[src/rtl/mc_defs.sv]
// Shared constants for the multi-cycle MIPS controller: opcode/funct values,
// FSM state encoding, datapath mux/ALU encodings and the instruction classes
// produced by the decoder.
package mc_defs;

    localparam int unsigned OP_W    = 6;
    localparam int unsigned FUNCT_W = 6;
    localparam int unsigned STATE_W = 3;
    localparam int unsigned SEL_W   = 2;

    // Primary opcodes (IR[31:26])
    localparam logic [OP_W-1:0] OP_RTYPE = 6'h00;
    localparam logic [OP_W-1:0] OP_J     = 6'h02;
    localparam logic [OP_W-1:0] OP_JAL   = 6'h03;
    localparam logic [OP_W-1:0] OP_BEQ   = 6'h04;
    localparam logic [OP_W-1:0] OP_ORI   = 6'h0D;
    localparam logic [OP_W-1:0] OP_LUI   = 6'h0F;
    localparam logic [OP_W-1:0] OP_LW    = 6'h23;
    localparam logic [OP_W-1:0] OP_SW    = 6'h2B;

    // R-type function codes (IR[5:0])
    localparam logic [FUNCT_W-1:0] FN_NOP  = 6'h00;
    localparam logic [FUNCT_W-1:0] FN_JR   = 6'h08;
    localparam logic [FUNCT_W-1:0] FN_ADDU = 6'h21;
    localparam logic [FUNCT_W-1:0] FN_SUBU = 6'h23;

    typedef enum logic [STATE_W-1:0] {
        ST_FETCH = 3'd0,
        ST_DCD   = 3'd1,
        ST_EXE   = 3'd2,
        ST_MEM   = 3'd3,
        ST_WB    = 3'd4
    } state_t;

    typedef enum logic [SEL_W-1:0] {
        ALU_ADD = 2'd0,
        ALU_SUB = 2'd1,
        ALU_OR  = 2'd2,
        ALU_LUI = 2'd3
    } alu_op_t;

    typedef enum logic [SEL_W-1:0] {
        PC_PLUS4  = 2'd0,
        PC_BRANCH = 2'd1,
        PC_JUMP   = 2'd2,
        PC_REG    = 2'd3
    } pc_src_t;

    typedef enum logic [SEL_W-1:0] {
        RD_RT = 2'd0,
        RD_RD = 2'd1,
        RD_RA = 2'd2
    } reg_dst_t;

    typedef enum logic [SEL_W-1:0] {
        WD_ALU  = 2'd0,
        WD_MEM  = 2'd1,
        WD_LINK = 2'd2
    } wd_src_t;

    typedef enum logic [3:0] {
        CL_ADDU,
        CL_SUBU,
        CL_ORI,
        CL_LUI,
        CL_LW,
        CL_SW,
        CL_BEQ,
        CL_J,
        CL_JAL,
        CL_JR,
        CL_NOP,
        CL_ILLEGAL
    } instr_class_t;

endpackage

[src/rtl/mc_ctrl_if.sv]
// Controller <-> datapath bundle.
//   master : controller side (consumes IR fields, zero and ready strobes;
//            drives write enables, mux selects, debug state and illegal flag)
//   slave  : datapath side (mirror image)
interface mc_ctrl_if;
    import mc_defs::*;

    logic [OP_W-1:0]    op;
    logic [FUNCT_W-1:0] funct;
    logic               zero;
    logic               im_ready;
    logic               dm_ready;

    logic               pc_we;
    logic [SEL_W-1:0]   pc_src;
    logic               ir_we;
    logic               reg_we;
    logic [SEL_W-1:0]   reg_dst;
    logic [SEL_W-1:0]   wd_src;
    logic               alu_src_b;
    logic               ext_op;
    logic [SEL_W-1:0]   alu_op;
    logic               dm_re;
    logic               dm_we;
    logic [STATE_W-1:0] state_o;
    logic               illegal;

    modport master (
        input  op, funct, zero, im_ready, dm_ready,
        output pc_we, pc_src, ir_we, reg_we, reg_dst, wd_src,
               alu_src_b, ext_op, alu_op, dm_re, dm_we, state_o, illegal
    );

    modport slave (
        output op, funct, zero, im_ready, dm_ready,
        input  pc_we, pc_src, ir_we, reg_we, reg_dst, wd_src,
               alu_src_b, ext_op, alu_op, dm_re, dm_we, state_o, illegal
    );

endinterface

[src/rtl/mc_decode.sv]
// Pure combinational instruction classifier.
//   op, funct : IR[31:26], IR[5:0]
//   cls_c     : decoded instruction class (CL_ILLEGAL for anything unsupported)
module mc_decode
    import mc_defs::*;
(
    input  logic [OP_W-1:0]    op,
    input  logic [FUNCT_W-1:0] funct,
    output instr_class_t       cls_c
);

    always_comb begin
        cls_c = CL_ILLEGAL;
        case (op)
            OP_RTYPE: begin
                case (funct)
                    FN_ADDU: cls_c = CL_ADDU;
                    FN_SUBU: cls_c = CL_SUBU;
                    FN_JR:   cls_c = CL_JR;
                    FN_NOP:  cls_c = CL_NOP;
                    default: cls_c = CL_ILLEGAL;
                endcase
            end
            OP_ORI:  cls_c = CL_ORI;
            OP_LUI:  cls_c = CL_LUI;
            OP_LW:   cls_c = CL_LW;
            OP_SW:   cls_c = CL_SW;
            OP_BEQ:  cls_c = CL_BEQ;
            OP_J:    cls_c = CL_J;
            OP_JAL:  cls_c = CL_JAL;
            default: cls_c = CL_ILLEGAL;
        endcase
    end

endmodule

[src/rtl/mc_ctrl.sv]
// Multi-cycle control FSM for the shared MIPS datapath.
//   clk, reset : rising-edge clock, synchronous active-high reset
//   bus        : mc_ctrl_if master -- op/funct/zero/im_ready/dm_ready in;
//                write enables, mux selects, ALU/EXT controls, DM requests,
//                state_o (debug) and sticky illegal flag out
// State and illegal are registered; the remaining outputs are decoded from
// state plus instruction class and are forced low while reset is high.
module mc_ctrl
    import mc_defs::*;
(
    input  logic      clk,
    input  logic      reset,
    mc_ctrl_if.master bus
);

    state_t       state_q;
    state_t       state_d;
    logic         illegal_q;
    instr_class_t cls;

    logic     pc_we_c;
    pc_src_t  pc_src_c;
    logic     ir_we_c;
    logic     reg_we_c;
    reg_dst_t reg_dst_c;
    wd_src_t  wd_src_c;
    logic     alu_src_b_c;
    logic     ext_op_c;
    alu_op_t  alu_op_c;
    logic     dm_re_c;
    logic     dm_we_c;

    // IR is stable from DCD until the next fetch, so decode straight from it
    mc_decode u_decode (
        .op    (bus.op),
        .funct (bus.funct),
        .cls_c (cls)
    );

    // State and sticky illegal flag
    always_ff @(posedge clk) begin
        if (reset) begin
            state_q   <= ST_FETCH;
            illegal_q <= 1'b0;
        end else begin
            state_q <= state_d;
            if (state_q == ST_DCD && cls == CL_ILLEGAL) begin
                illegal_q <= 1'b1;
            end
        end
    end

    // Next state and datapath controls
    always_comb begin
        state_d     = state_q;
        pc_we_c     = 1'b0;
        pc_src_c    = PC_PLUS4;
        ir_we_c     = 1'b0;
        reg_we_c    = 1'b0;
        reg_dst_c   = RD_RT;
        wd_src_c    = WD_ALU;
        alu_src_b_c = 1'b0;
        ext_op_c    = 1'b0;
        alu_op_c    = ALU_ADD;
        dm_re_c     = 1'b0;
        dm_we_c     = 1'b0;

        // ALU/EXT controls stay put from EXE through WB (no ALUOut register)
        if (state_q == ST_EXE || state_q == ST_MEM || state_q == ST_WB) begin
            case (cls)
                CL_ADDU: alu_op_c = ALU_ADD;
                CL_SUBU: alu_op_c = ALU_SUB;
                CL_ORI: begin
                    alu_op_c    = ALU_OR;
                    alu_src_b_c = 1'b1;
                end
                CL_LUI: begin
                    alu_op_c    = ALU_LUI;
                    alu_src_b_c = 1'b1;
                end
                CL_LW, CL_SW: begin
                    alu_op_c    = ALU_ADD;
                    alu_src_b_c = 1'b1;
                    ext_op_c    = 1'b1;
                end
                CL_BEQ: begin
                    alu_op_c = ALU_SUB;
                    ext_op_c = 1'b1;
                end
                default: ;
            endcase
        end

        case (state_q)
            ST_FETCH: begin
                ir_we_c = bus.im_ready;
                pc_we_c = bus.im_ready;
                if (bus.im_ready) begin
                    state_d = ST_DCD;
                end
            end

            ST_DCD: begin
                state_d = ST_EXE;
                case (cls)
                    CL_J: begin
                        pc_we_c  = 1'b1;
                        pc_src_c = PC_JUMP;
                        state_d  = ST_FETCH;
                    end
                    CL_JAL: begin
                        pc_we_c   = 1'b1;
                        pc_src_c  = PC_JUMP;
                        reg_we_c  = 1'b1;
                        reg_dst_c = RD_RA;
                        wd_src_c  = WD_LINK;
                        state_d   = ST_FETCH;
                    end
                    CL_JR: begin
                        pc_we_c  = 1'b1;
                        pc_src_c = PC_REG;
                        state_d  = ST_FETCH;
                    end
                    CL_NOP, CL_ILLEGAL: state_d = ST_FETCH;
                    default: ;
                endcase
            end

            ST_EXE: begin
                case (cls)
                    CL_ADDU, CL_SUBU, CL_ORI, CL_LUI: state_d = ST_WB;
                    CL_LW, CL_SW:                     state_d = ST_MEM;
                    CL_BEQ: begin
                        pc_src_c = PC_BRANCH;
                        pc_we_c  = bus.zero;
                        state_d  = ST_FETCH;
                    end
                    default: state_d = ST_FETCH;
                endcase
            end

            // Request held continuously until the memory reports completion
            ST_MEM: begin
                case (cls)
                    CL_LW: begin
                        dm_re_c = 1'b1;
                        if (bus.dm_ready) begin
                            state_d = ST_WB;
                        end
                    end
                    CL_SW: begin
                        dm_we_c = 1'b1;
                        if (bus.dm_ready) begin
                            state_d = ST_FETCH;
                        end
                    end
                    default: state_d = ST_FETCH;
                endcase
            end

            ST_WB: begin
                reg_we_c  = 1'b1;
                reg_dst_c = (cls == CL_ADDU || cls == CL_SUBU) ? RD_RD : RD_RT;
                wd_src_c  = (cls == CL_LW) ? WD_MEM : WD_ALU;
                state_d   = ST_FETCH;
            end

            default: state_d = ST_FETCH;
        endcase

        // Reset kills every strobe in the same cycle, including a pending DM access
        if (reset) begin
            pc_we_c     = 1'b0;
            pc_src_c    = PC_PLUS4;
            ir_we_c     = 1'b0;
            reg_we_c    = 1'b0;
            reg_dst_c   = RD_RT;
            wd_src_c    = WD_ALU;
            alu_src_b_c = 1'b0;
            ext_op_c    = 1'b0;
            alu_op_c    = ALU_ADD;
            dm_re_c     = 1'b0;
            dm_we_c     = 1'b0;
        end
    end

    assign bus.pc_we     = pc_we_c;
    assign bus.pc_src    = pc_src_c;
    assign bus.ir_we     = ir_we_c;
    assign bus.reg_we    = reg_we_c;
    assign bus.reg_dst   = reg_dst_c;
    assign bus.wd_src    = wd_src_c;
    assign bus.alu_src_b = alu_src_b_c;
    assign bus.ext_op    = ext_op_c;
    assign bus.alu_op    = alu_op_c;
    assign bus.dm_re     = dm_re_c;
    assign bus.dm_we     = dm_we_c;
    assign bus.state_o   = state_q;
    assign bus.illegal   = illegal_q & ~reset;

endmodule

[src/flat_wrapper.sv]
// flat-port wrapper written by rule: the top's interface ports become plain ports
module mc_ctrl_flat import mc_defs::*;
  (clk, reset, bus_op, bus_funct, bus_zero, bus_im_ready, bus_dm_ready, bus_pc_we, bus_pc_src, bus_ir_we, bus_reg_we, bus_reg_dst, bus_wd_src, bus_alu_src_b, bus_ext_op, bus_alu_op, bus_dm_re, bus_dm_we, bus_state_o, bus_illegal);
  mc_ctrl_if bus_i ();
  input  logic clk;
  input  logic reset;
  input wire logic [$bits(bus_i.op)-1:0] bus_op;
  input wire logic [$bits(bus_i.funct)-1:0] bus_funct;
  input wire logic [$bits(bus_i.zero)-1:0] bus_zero;
  input wire logic [$bits(bus_i.im_ready)-1:0] bus_im_ready;
  input wire logic [$bits(bus_i.dm_ready)-1:0] bus_dm_ready;
  output wire logic [$bits(bus_i.pc_we)-1:0] bus_pc_we;
  output wire logic [$bits(bus_i.pc_src)-1:0] bus_pc_src;
  output wire logic [$bits(bus_i.ir_we)-1:0] bus_ir_we;
  output wire logic [$bits(bus_i.reg_we)-1:0] bus_reg_we;
  output wire logic [$bits(bus_i.reg_dst)-1:0] bus_reg_dst;
  output wire logic [$bits(bus_i.wd_src)-1:0] bus_wd_src;
  output wire logic [$bits(bus_i.alu_src_b)-1:0] bus_alu_src_b;
  output wire logic [$bits(bus_i.ext_op)-1:0] bus_ext_op;
  output wire logic [$bits(bus_i.alu_op)-1:0] bus_alu_op;
  output wire logic [$bits(bus_i.dm_re)-1:0] bus_dm_re;
  output wire logic [$bits(bus_i.dm_we)-1:0] bus_dm_we;
  output wire logic [$bits(bus_i.state_o)-1:0] bus_state_o;
  output wire logic [$bits(bus_i.illegal)-1:0] bus_illegal;
  assign bus_i.op = bus_op;
  assign bus_i.funct = bus_funct;
  assign bus_i.zero = bus_zero;
  assign bus_i.im_ready = bus_im_ready;
  assign bus_i.dm_ready = bus_dm_ready;
  assign bus_pc_we = bus_i.pc_we;
  assign bus_pc_src = bus_i.pc_src;
  assign bus_ir_we = bus_i.ir_we;
  assign bus_reg_we = bus_i.reg_we;
  assign bus_reg_dst = bus_i.reg_dst;
  assign bus_wd_src = bus_i.wd_src;
  assign bus_alu_src_b = bus_i.alu_src_b;
  assign bus_ext_op = bus_i.ext_op;
  assign bus_alu_op = bus_i.alu_op;
  assign bus_dm_re = bus_i.dm_re;
  assign bus_dm_we = bus_i.dm_we;
  assign bus_state_o = bus_i.state_o;
  assign bus_illegal = bus_i.illegal;
  mc_ctrl u_core (.clk(clk), .reset(reset), .bus(bus_i));
endmodule
[config.mk]
export PLATFORM = ihp-sg13g2
export DESIGN_NAME = mc_ctrl_flat
export DESIGN_NICKNAME = d
export VERILOG_FILES = /design/src/rtl/mc_defs.sv /design/src/rtl/mc_ctrl_if.sv /design/src/rtl/mc_decode.sv /design/src/rtl/mc_ctrl.sv /design/src/flat_wrapper.sv
export SDC_FILE = /design/constraint.sdc
export NUM_CORES = 1
export LEC_CHECK = 0
export ABC_AREA = 0
export BUFFER_PORTS_ARGS = -buffer_cell sg13g2_buf_2
export CORE_MARGIN = 25
export CORE_UTILIZATION = 30
export DETAILED_ROUTE_END_ITERATION = 12
export GPL_ROUTABILITY_DRIVEN = 0
export SETUP_SLACK_MARGIN = 0.4
export SLEW_MARGIN = 20
export SYNTH_ARGS = -nofsm -noshare
export SYNTH_HDL_FRONTEND = slang
export SYNTH_SLANG_ARGS = --single-unit
[constraint.sdc]
create_clock -name clk -period 1.5 [get_ports clk]
set_clock_uncertainty 0.1 [all_clocks]
set_input_delay 0.075 -clock clk [delete_from_list [all_inputs] [get_ports clk]]
set_output_delay 0.075 -clock clk [all_outputs]
set_load 0.1 [all_outputs]
; After elaboration in Yosys (flattened, before gate mapping)
; Index checks and enable logic that the tools add are counted.
[totals]
word_cells = 93
output_inout_bits = 19
inputBits = 17
ff_bits = 4
[classes]
bitwise_logic = 2
n_mux = 44
eq_ne = 28
reduce_logical = 17
[ops]
columns = op, count
row1 = 4-bit case mux with 8 select lines, 1
row2 = 6-bit == test (second input constant), 4
row3 = 1-bit two-way mux, 22
row4 = 6-bit by 4-bit == test with 1-bit output (second input constant), 3
row5 = 4-bit by 3-bit == test with 1-bit output (second input constant), 4
row6 = 4-bit == test (second input constant), 4
row7 = 2-bit case mux with 2 select lines, 4
row8 = 4-bit case mux with 4 select lines, 1
row9 = 2-bit two-way mux, 7
row10 = 6-bit by 2-bit == test with 1-bit output (second input constant), 2
row11 = 6-bit logical NOT, 2
row12 = 3-bit case mux with 2 select lines, 2
row13 = 3-bit case mux with 4 select lines, 1
row14 = 3-bit two-way mux, 3
row15 = 4-bit by 2-bit == test with 1-bit output (second input constant), 2
row16 = 4-bit OR reduction, 2
row17 = 3-bit by 2-bit == test with 1-bit output (second input constant), 2
row18 = 6-bit by 3-bit == test with 1-bit output (second input constant), 1
row19 = 3-bit != test (second input constant), 2
row20 = 2-bit case mux with 3 select lines, 1
row21 = 2-bit OR reduction, 3
row22 = 3-bit OR reduction, 2
row23 = 5-bit OR reduction, 1
row24 = 4-bit by 1-bit == test with 1-bit output (second input constant), 1
row25 = other kinds (12), 14

; Depth between registers and ports, before layout
; Gate-level depths: netlist of run 1.
[depth]
ltp_word = 8
depth_mapped = 7
depth_no_buf = 6

; Modules after synthesis
; From an unflattened synthesis of run 1, not the netlist that was laid out.
[unflattened]
hier_cells = 106
hier_area_um2 = 1232.0
[modules_own_cells]
columns = module, seq_area_each_um2, instances, area_per_inst_um2, cells_per_inst
row1 = mc_ctrl, 196.0, 1, 876.4, 71
row2 = mc_decode, 0.0, 1, 355.6, 35

; Least setup slack after synthesis of run 1
; OpenSTA, ideal clock, no wires.
[synth_path]
path_kind = flip-flop to output port
from = register u_core.state_q[1], in the netlist u_core.bus.state_o[1]
to = output bus_alu_op[1]
t_required_ps = 1325
path_stages_with_launch = 6
n_path_buf = 0
setup_slack_ps = -603
t_arrival_ps = 1928
path_cell_list = dfrbpq_1 nor2b_1 a21oi_1 nor2_1 nand2b_1 nor3_1
[synth_between]
elab_chain_len = 5
elab_cells_between_ends = 7
classes_between = eq/ne (3) / mux (2) / reduce/logical (2)
[synth_rtl]
columns = item, line_no
row1 = start: declaration, mc_ctrl.sv:16  ; state_t state_q;
row2 = start signal: assignment, mc_ctrl.sv:46  ; state_q <= state_d;
row3 = 3-bit by 2-bit == test with 1-bit output, mc_ctrl.sv:69  ; if (state_q == ST_EXE || state_q == ST_MEM || state_q == ST_WB) begin
row4 = 1-bit logical OR, mc_ctrl.sv:69
row5 = 1-bit logical OR *, mc_ctrl.sv:69
row6 = 2-bit two-way mux *, mc_ctrl.sv:69
row7 = 2-bit two-way mux *, mc_ctrl.sv:172  ; if (reset) begin
row8 = end: declaration, flat_wrapper.sv:20  ; output wire logic [$bits(bus_i.alu_op)-1:0] bus_alu_op;
; Every way passes the cells marked *; elsewhere a longest branch is shown, timed or not.

; Worst setup path after layout of run 1
[layout_path]
from = input bus_op[3]
to = output bus_alu_op[0]
[layout_between]
elab_chain_len = 7
elab_cells_between_ends = 17
classes_between = eq/ne (11) / mux (4) / reduce/logical (2)
[layout_rtl]
columns = item, line_no
row1 = start: declaration, flat_wrapper.sv:7  ; input wire logic [$bits(bus_i.op)-1:0] bus_op;
row2 = 6-bit by 2-bit == test with 1-bit output (tied with other cells), mc_decode.sv:14  ; case (op)
row3 = 4-bit case mux with 8 select lines *, mc_decode.sv:14
row4 = 4-bit by 3-bit == test with 1-bit output / 4-bit by 1-bit == test with 1-bit output (equally long branches), mc_ctrl.sv:70  ; case (cls)
row5 = 2-bit OR reduction (no line), --
row6 = 2-bit case mux with 3 select lines *, mc_ctrl.sv:70
row7 = 2-bit two-way mux *, mc_ctrl.sv:69
row8 = 2-bit two-way mux *, mc_ctrl.sv:172
; Marks and branches as above.

==> results of run 1 <==
==> through the flow <==
stage | setup slack, ps | instances | total power, uW
after floorplan | -23.5 | 126 | 281
after global placement | 102 | 166 | 326
after detailed placement | 52.3 | 166 | 329
after CTS | 220 | 200 | 449
after global routing | 85.4 | 207 | 498
final | 150 | 207 | 470
==> what timing repair did <==
action | CTS | global route
setup endpoints to repair | 16 | 16
resized for setup | 40 | 11
pin swaps | 20 | 15
hold buffers | 0 | 0
setup buffers | 30 | 7
gates cloned | 0 | 0
==> worst max-delay path by stage <==
stage	start	slack, ps	cells after the start	endpoint
floorplan	u_core.bus.state_o[1]	-20	3	bus_pc_src[0]
global placement	bus_op[0]	100	9	bus_pc_src[0]
detailed placement	bus_op[0]	50	9	bus_pc_src[0]
CTS	bus_op[0]	220	8	bus_pc_src[0]
global route	bus_op[1]	90	9	bus_pc_src[0]
finish	bus_op[3]	150	9	bus_alu_op[0]
==> cells in the mapped netlist <==
library cell / number
a221oi_1: 2
nor4_1: 3
a21o_1: 3
nor2b_1: 7
a21oi_2: 1
a21oi_1: 8
or2_1: 1
buf_4: 2
inv_1: 7
o21ai_1: 4
nand4_1: 2
inv_4: 1
buf_8: 1
nand3b_1: 2
nor3_1: 15
nand3_1: 6
buf_1: 1
or3_1: 1
dfrbpq_1: 4
and3_1: 6
or4_1: 2
a22oi_1: 5
nor2_1: 9
and2_1: 5
xnor2_1: 1
nand2_1: 15
nand2b_1: 8
tiehi: 1
==> cells by family (layout without fill, tap and decap cells) <==
family                 Yosys count  in the layout  share of synthesized area
AND/OR/NAND/NOR                 82             82                      0.569
AO/OA/AOI/OAI                   23             23                      0.185
buffers and inverters           12             93                     0.0822
flip-flops                       4              4                      0.148
other                            1              4                    0.00548
XOR/XNOR                         1              1                     0.0110
==> report_power, final <==
group          switching, uW  total, uW  internal (uW)
registers               4.35        160            155
logic                    127        234            106
clock network           30.5       77.1           46.5
total                    162        470            308
==> layout make-up <==
type                            count  share of cell area
Inverter                            8              0.0253
Sequential cell                     4              0.0740
Tie cell                            4              0.0107
Timing Repair Buffer               81               0.440
Multi-Input combinational cell    106               0.438
Clock buffer                        4              0.0127
==> registers in the layout, indices dropped and copies added (netlist names) <==
name,flops
u_core.bus.state_o,3
u_core.illegal_q,1
==> critical path: stages <==
cell,delay [ps]
buf_8,70
buf_8,80
inv_8,30
nand4_1,200
a21oi_2,130
and3_1,170
nand4_1,170
nand2b_1,140
buf_16,120
==> per-layer routing <==
layer | vias to the layer above | GRT usage | share of wire | wire (um)
Metal2 | 530 | 0.143 | 0.55 | 2980
Metal5 | - | 0 | 0 | 0
Metal3 | 97 | 0.0645 | 0.34 | 1840
Metal1 | 604 | - | - | -
Metal4 | 0 | 0 | 0.10 | 546
==> flow_metrics.tcl, run 1 <==
set metrics [dict create \
    period_needed_ps 1350 \
    dieArea_um2 13600 \
    hp-class "input pin to flop" \
    leakage_uw 0.121 \
    maxCapViolCount 0 \
    drt-pass1-iter-count 4 \
    cts_made_buffers 3 \
    status "completed" \
    netlist_area_um2 1320 \
    clock-sinks 4 \
    r2r_cells 7 \
    ir_drop_uv 552 \
    die_w_um 116 \
    cts_tree "done" \
    yosys_warnings 1 \
    design.core.area_um2 4230 \
    utilization 0.644 \
    multi_input_area_um2 1190 \
    end_kind "primary output" \
    crit_arrival_ps 1180 \
    drv_fanout 0 \
    antenna_found_initial 0 \
    path_max_fanout 8 \
    synth_top_area_cell "dfrbpq_1" \
    rsz0062_at_grt "yes" \
    cp-start-kind "input pin" \
    finalNetCount 225 \
    holdWs_ps 47.9 \
    fin_crit_sh 0.900 \
    io_buffer_count 35 \
    hpwl_mm 3.55 \
    worstHoldPathCells 3 \
    clk_pin_slew_ps 30 \
    clock_latency_ps 140 \
    cts_buffer_depth 2 \
    antenna_cells 0 \
    tap_cells 0 \
    fp-row-count 17 \
    grt_pass1_wl_mm 7.71 \
    htreeDepth 1 \
    ctsRootBufferMaster "buf_2" \
    reg2reg_setup_slack_ps 360 \
    first_iter_violations 98 \
    critical_path_class "input pin to primary output" \
    r2r_end "u_core.bus.state_o[2]" \
    initial_core_util 0.313 \
    grt_pass1_vias 1150 \
    min_from "bus_im_ready" \
    cp.required_ps 1320 \
    hold_viol_final 0 \
    drive_above_1_share 0.425 \
    final_common_cell "buf_1" \
    synth_cell_type_count 28 \
    fin_setup_tns_ps 0 \
    syn_to_final_growth_pct 106 \
    r2r-start "u_core.bus.state_o[1]" \
    avgSynthCellArea_um2 10.8 \
    nFillCells 233 \
    setup_viol 0 \
    worst_pin_slew_ps 244 \
    vias 1231 \
    io_pins 36 \
    final_max_slew_viol_count 0 \
    powerDensity_nw_per_um2 173 \
    synth-seq-cells 4 \
    grt-ovfl-total 0 \
    synth_top_area_frac 0.148 \
    slew_headroom 0.903 \
    wl_per_cell_um 25.9 \
    ant_nets 0 \
    wl_mm 5.37 \
    placed_area_um2 2000 \
    grt_usage 0.0496 \
    drc 0 \
    fin_area_um2 2720 \
    timing.fmax_mhz 741 \
    synth_seq_area_share 0.148 \
    die_h_um 116 \
    final_cell_mix "buf_1 (39), buf_2 (21), buf_8 (13)" \
    whs_endpoint "u_core.bus.state_o[0]" \
    synth_area_leaders "dfrbpq_1 (15%), nor3_1 (10%), nand2_1 (8.2%)" \
    ff_latch_area_um2 201 \
    grt_max_degree 9 \
    via_per_inst 5.95 \
    synthCells 123 \
]
No activity file was read; power rests on OpenSTA's default activity.
==> inputs of run 2 (changes only) <==
Settings changed: CTS_BUF_LIST from default to sg13g2_buf_4.
==> flow_metrics.tcl, run 2 (same netlist as run 1, synthesis figures left out) <==
set metrics [dict create \
    hold_viol_final 0 \
    tap_cells 0 \
    period_needed_ps 1330 \
    crit_arrival_ps 1150 \
    nFillCells 220 \
    cts_made_buffers 3 \
    placed_area_um2 2000 \
    clock-sinks 4 \
    rsz0062_at_grt "yes" \
    drive_above_1_share 0.443 \
    timing.fmax_mhz 752 \
    hpwl_mm 3.55 \
    vias 1211 \
    utilization 0.666 \
    die_w_um 116 \
    htreeDepth 1 \
    die_h_um 116 \
    pre_cts_slack_ps 52.3 \
    critical_path_class "input pin to primary output" \
    largest_reg_flops 3 \
    grt-ovfl-total 0 \
    status "completed" \
    ir_drop_uv 579 \
    grt_usage 0.0515 \
    r2r-start "u_core.bus.state_o[1]" \
    cp-start-kind "input pin" \
    path_max_fanout 8 \
    drc 0 \
    first_iter_violations 118 \
    wl_mm 5.40 \
    drt-pass1-iter-count 4 \
    syn_to_final_growth_pct 113 \
    slew_headroom 0.904 \
    fin_crit_sh 0.886 \
    end_kind "primary output" \
    dieArea_um2 13600 \
    via_per_inst 5.77 \
    final_cell_mix "buf_1 (37), buf_2 (21), buf_8 (14)" \
    power_uw 509 \
    cts_tree "done" \
    io_pins 36 \
    ctsRootBufferMaster "buf_4" \
    wl_per_cell_um 25.7 \
    clk_pin_slew_ps 30 \
    timing.final.ws_setup_ps 171 \
    initial_core_util 0.313 \
    worst_pin_slew_ps 242 \
    powerDensity_nw_per_um2 181 \
    ant_nets 0 \
    fp-row-count 17 \
    finalNetCount 228 \
    final_max_slew_viol_count 0 \
    drv_fanout 0 \
    cts_buffer_depth 2 \
    setup_viol 0 \
    antenna_cells 0 \
    hp-class "input pin to flop" \
    cp.required_ps 1320 \
    fin_area_um2 2820 \
    final_common_cell "buf_1" \
    grt_max_degree 9 \
    grt_pass1_vias 1157 \
    maxCapViolCount 0 \
    grt_pass1_wl_mm 7.95 \
    cp-startpoint "bus_op[3]" \
    min_from "bus_im_ready" \
    design.core.area_um2 4230 \
    leakage_uw 0.119 \
    io_buffer_count 35 \
    antenna_found_initial 0 \
    clock_latency_ps 160 \
]
## run 2: cell count changes in the layout (fill, tap and decap cells not counted), sizes merged
cell	previous run	this run
buf	85	87
inv	8	9
## run 2: what timing repair did
| action | CTS | global route |
|---|---|---|
| hold buffers | 0 | 0 |
| resized for setup | 44 | 16 |
| setup buffers | 32 | 8 |
| cloned | 0 | 0 |
| setup endpoints to repair | 16 | 17 |
| pin swaps | 22 | 17 |
## run 2: power by group
part	internal, uW	switching [uW]
registers	156	4.05
clock network	74.6	33.1
logic	112	129
## run 2: final cells by class
cell class | instances | area [um^2] | area share
clock buffer | 3 | 43.5 | 0.0155
clock inverter | 1 | 5.44 | 0.00193
inverter | 8 | 68.9 | 0.0245
multi-input combinational | 106 | 1200 | 0.425
sequential | 4 | 201 | 0.0715
tie | 4 | 29.0 | 0.0103
timing repair buffer | 84 | 1270 | 0.452
## run 2: final timing paths
check	to	slack, ps	cells after the start
min	u_core.bus.state_o[0]	10	3
max reg2reg	u_core.bus.state_o[2]	340	7
max	bus_pc_src[0]	170	9
min reg2reg	u_core.illegal_q	250	2
## run 2: metal layers
| metal | wire length (um) | global-route usage | share of wire |
|---|---|---|---|
| Metal2 | 3080 | 0.152 | 0.57 |
| Metal3 | 1910 | 0.0650 | 0.35 |
| Metal4 | 420 | 0 | 0.078 |
| Metal5 | 0 | 0 | 0 |
## run 2: per-stage QoR
stage               TNS (ps)  instances  hold slack, ps
floorplan              -23.5        126            78.2
global placement           0        166             174
detailed placement         0        166             174
CTS                        0        202            9.53
global route               0        210            18.7
finish                     0        210            10.6
## run 2: critical path, stage by stage
cell	delay, ps
buf_8	70
buf_8	80
inv_8	30
nand4_1	180
a21oi_2	130
and3_2	180
nand3_1	120
o21ai_1	140
buf_16	150
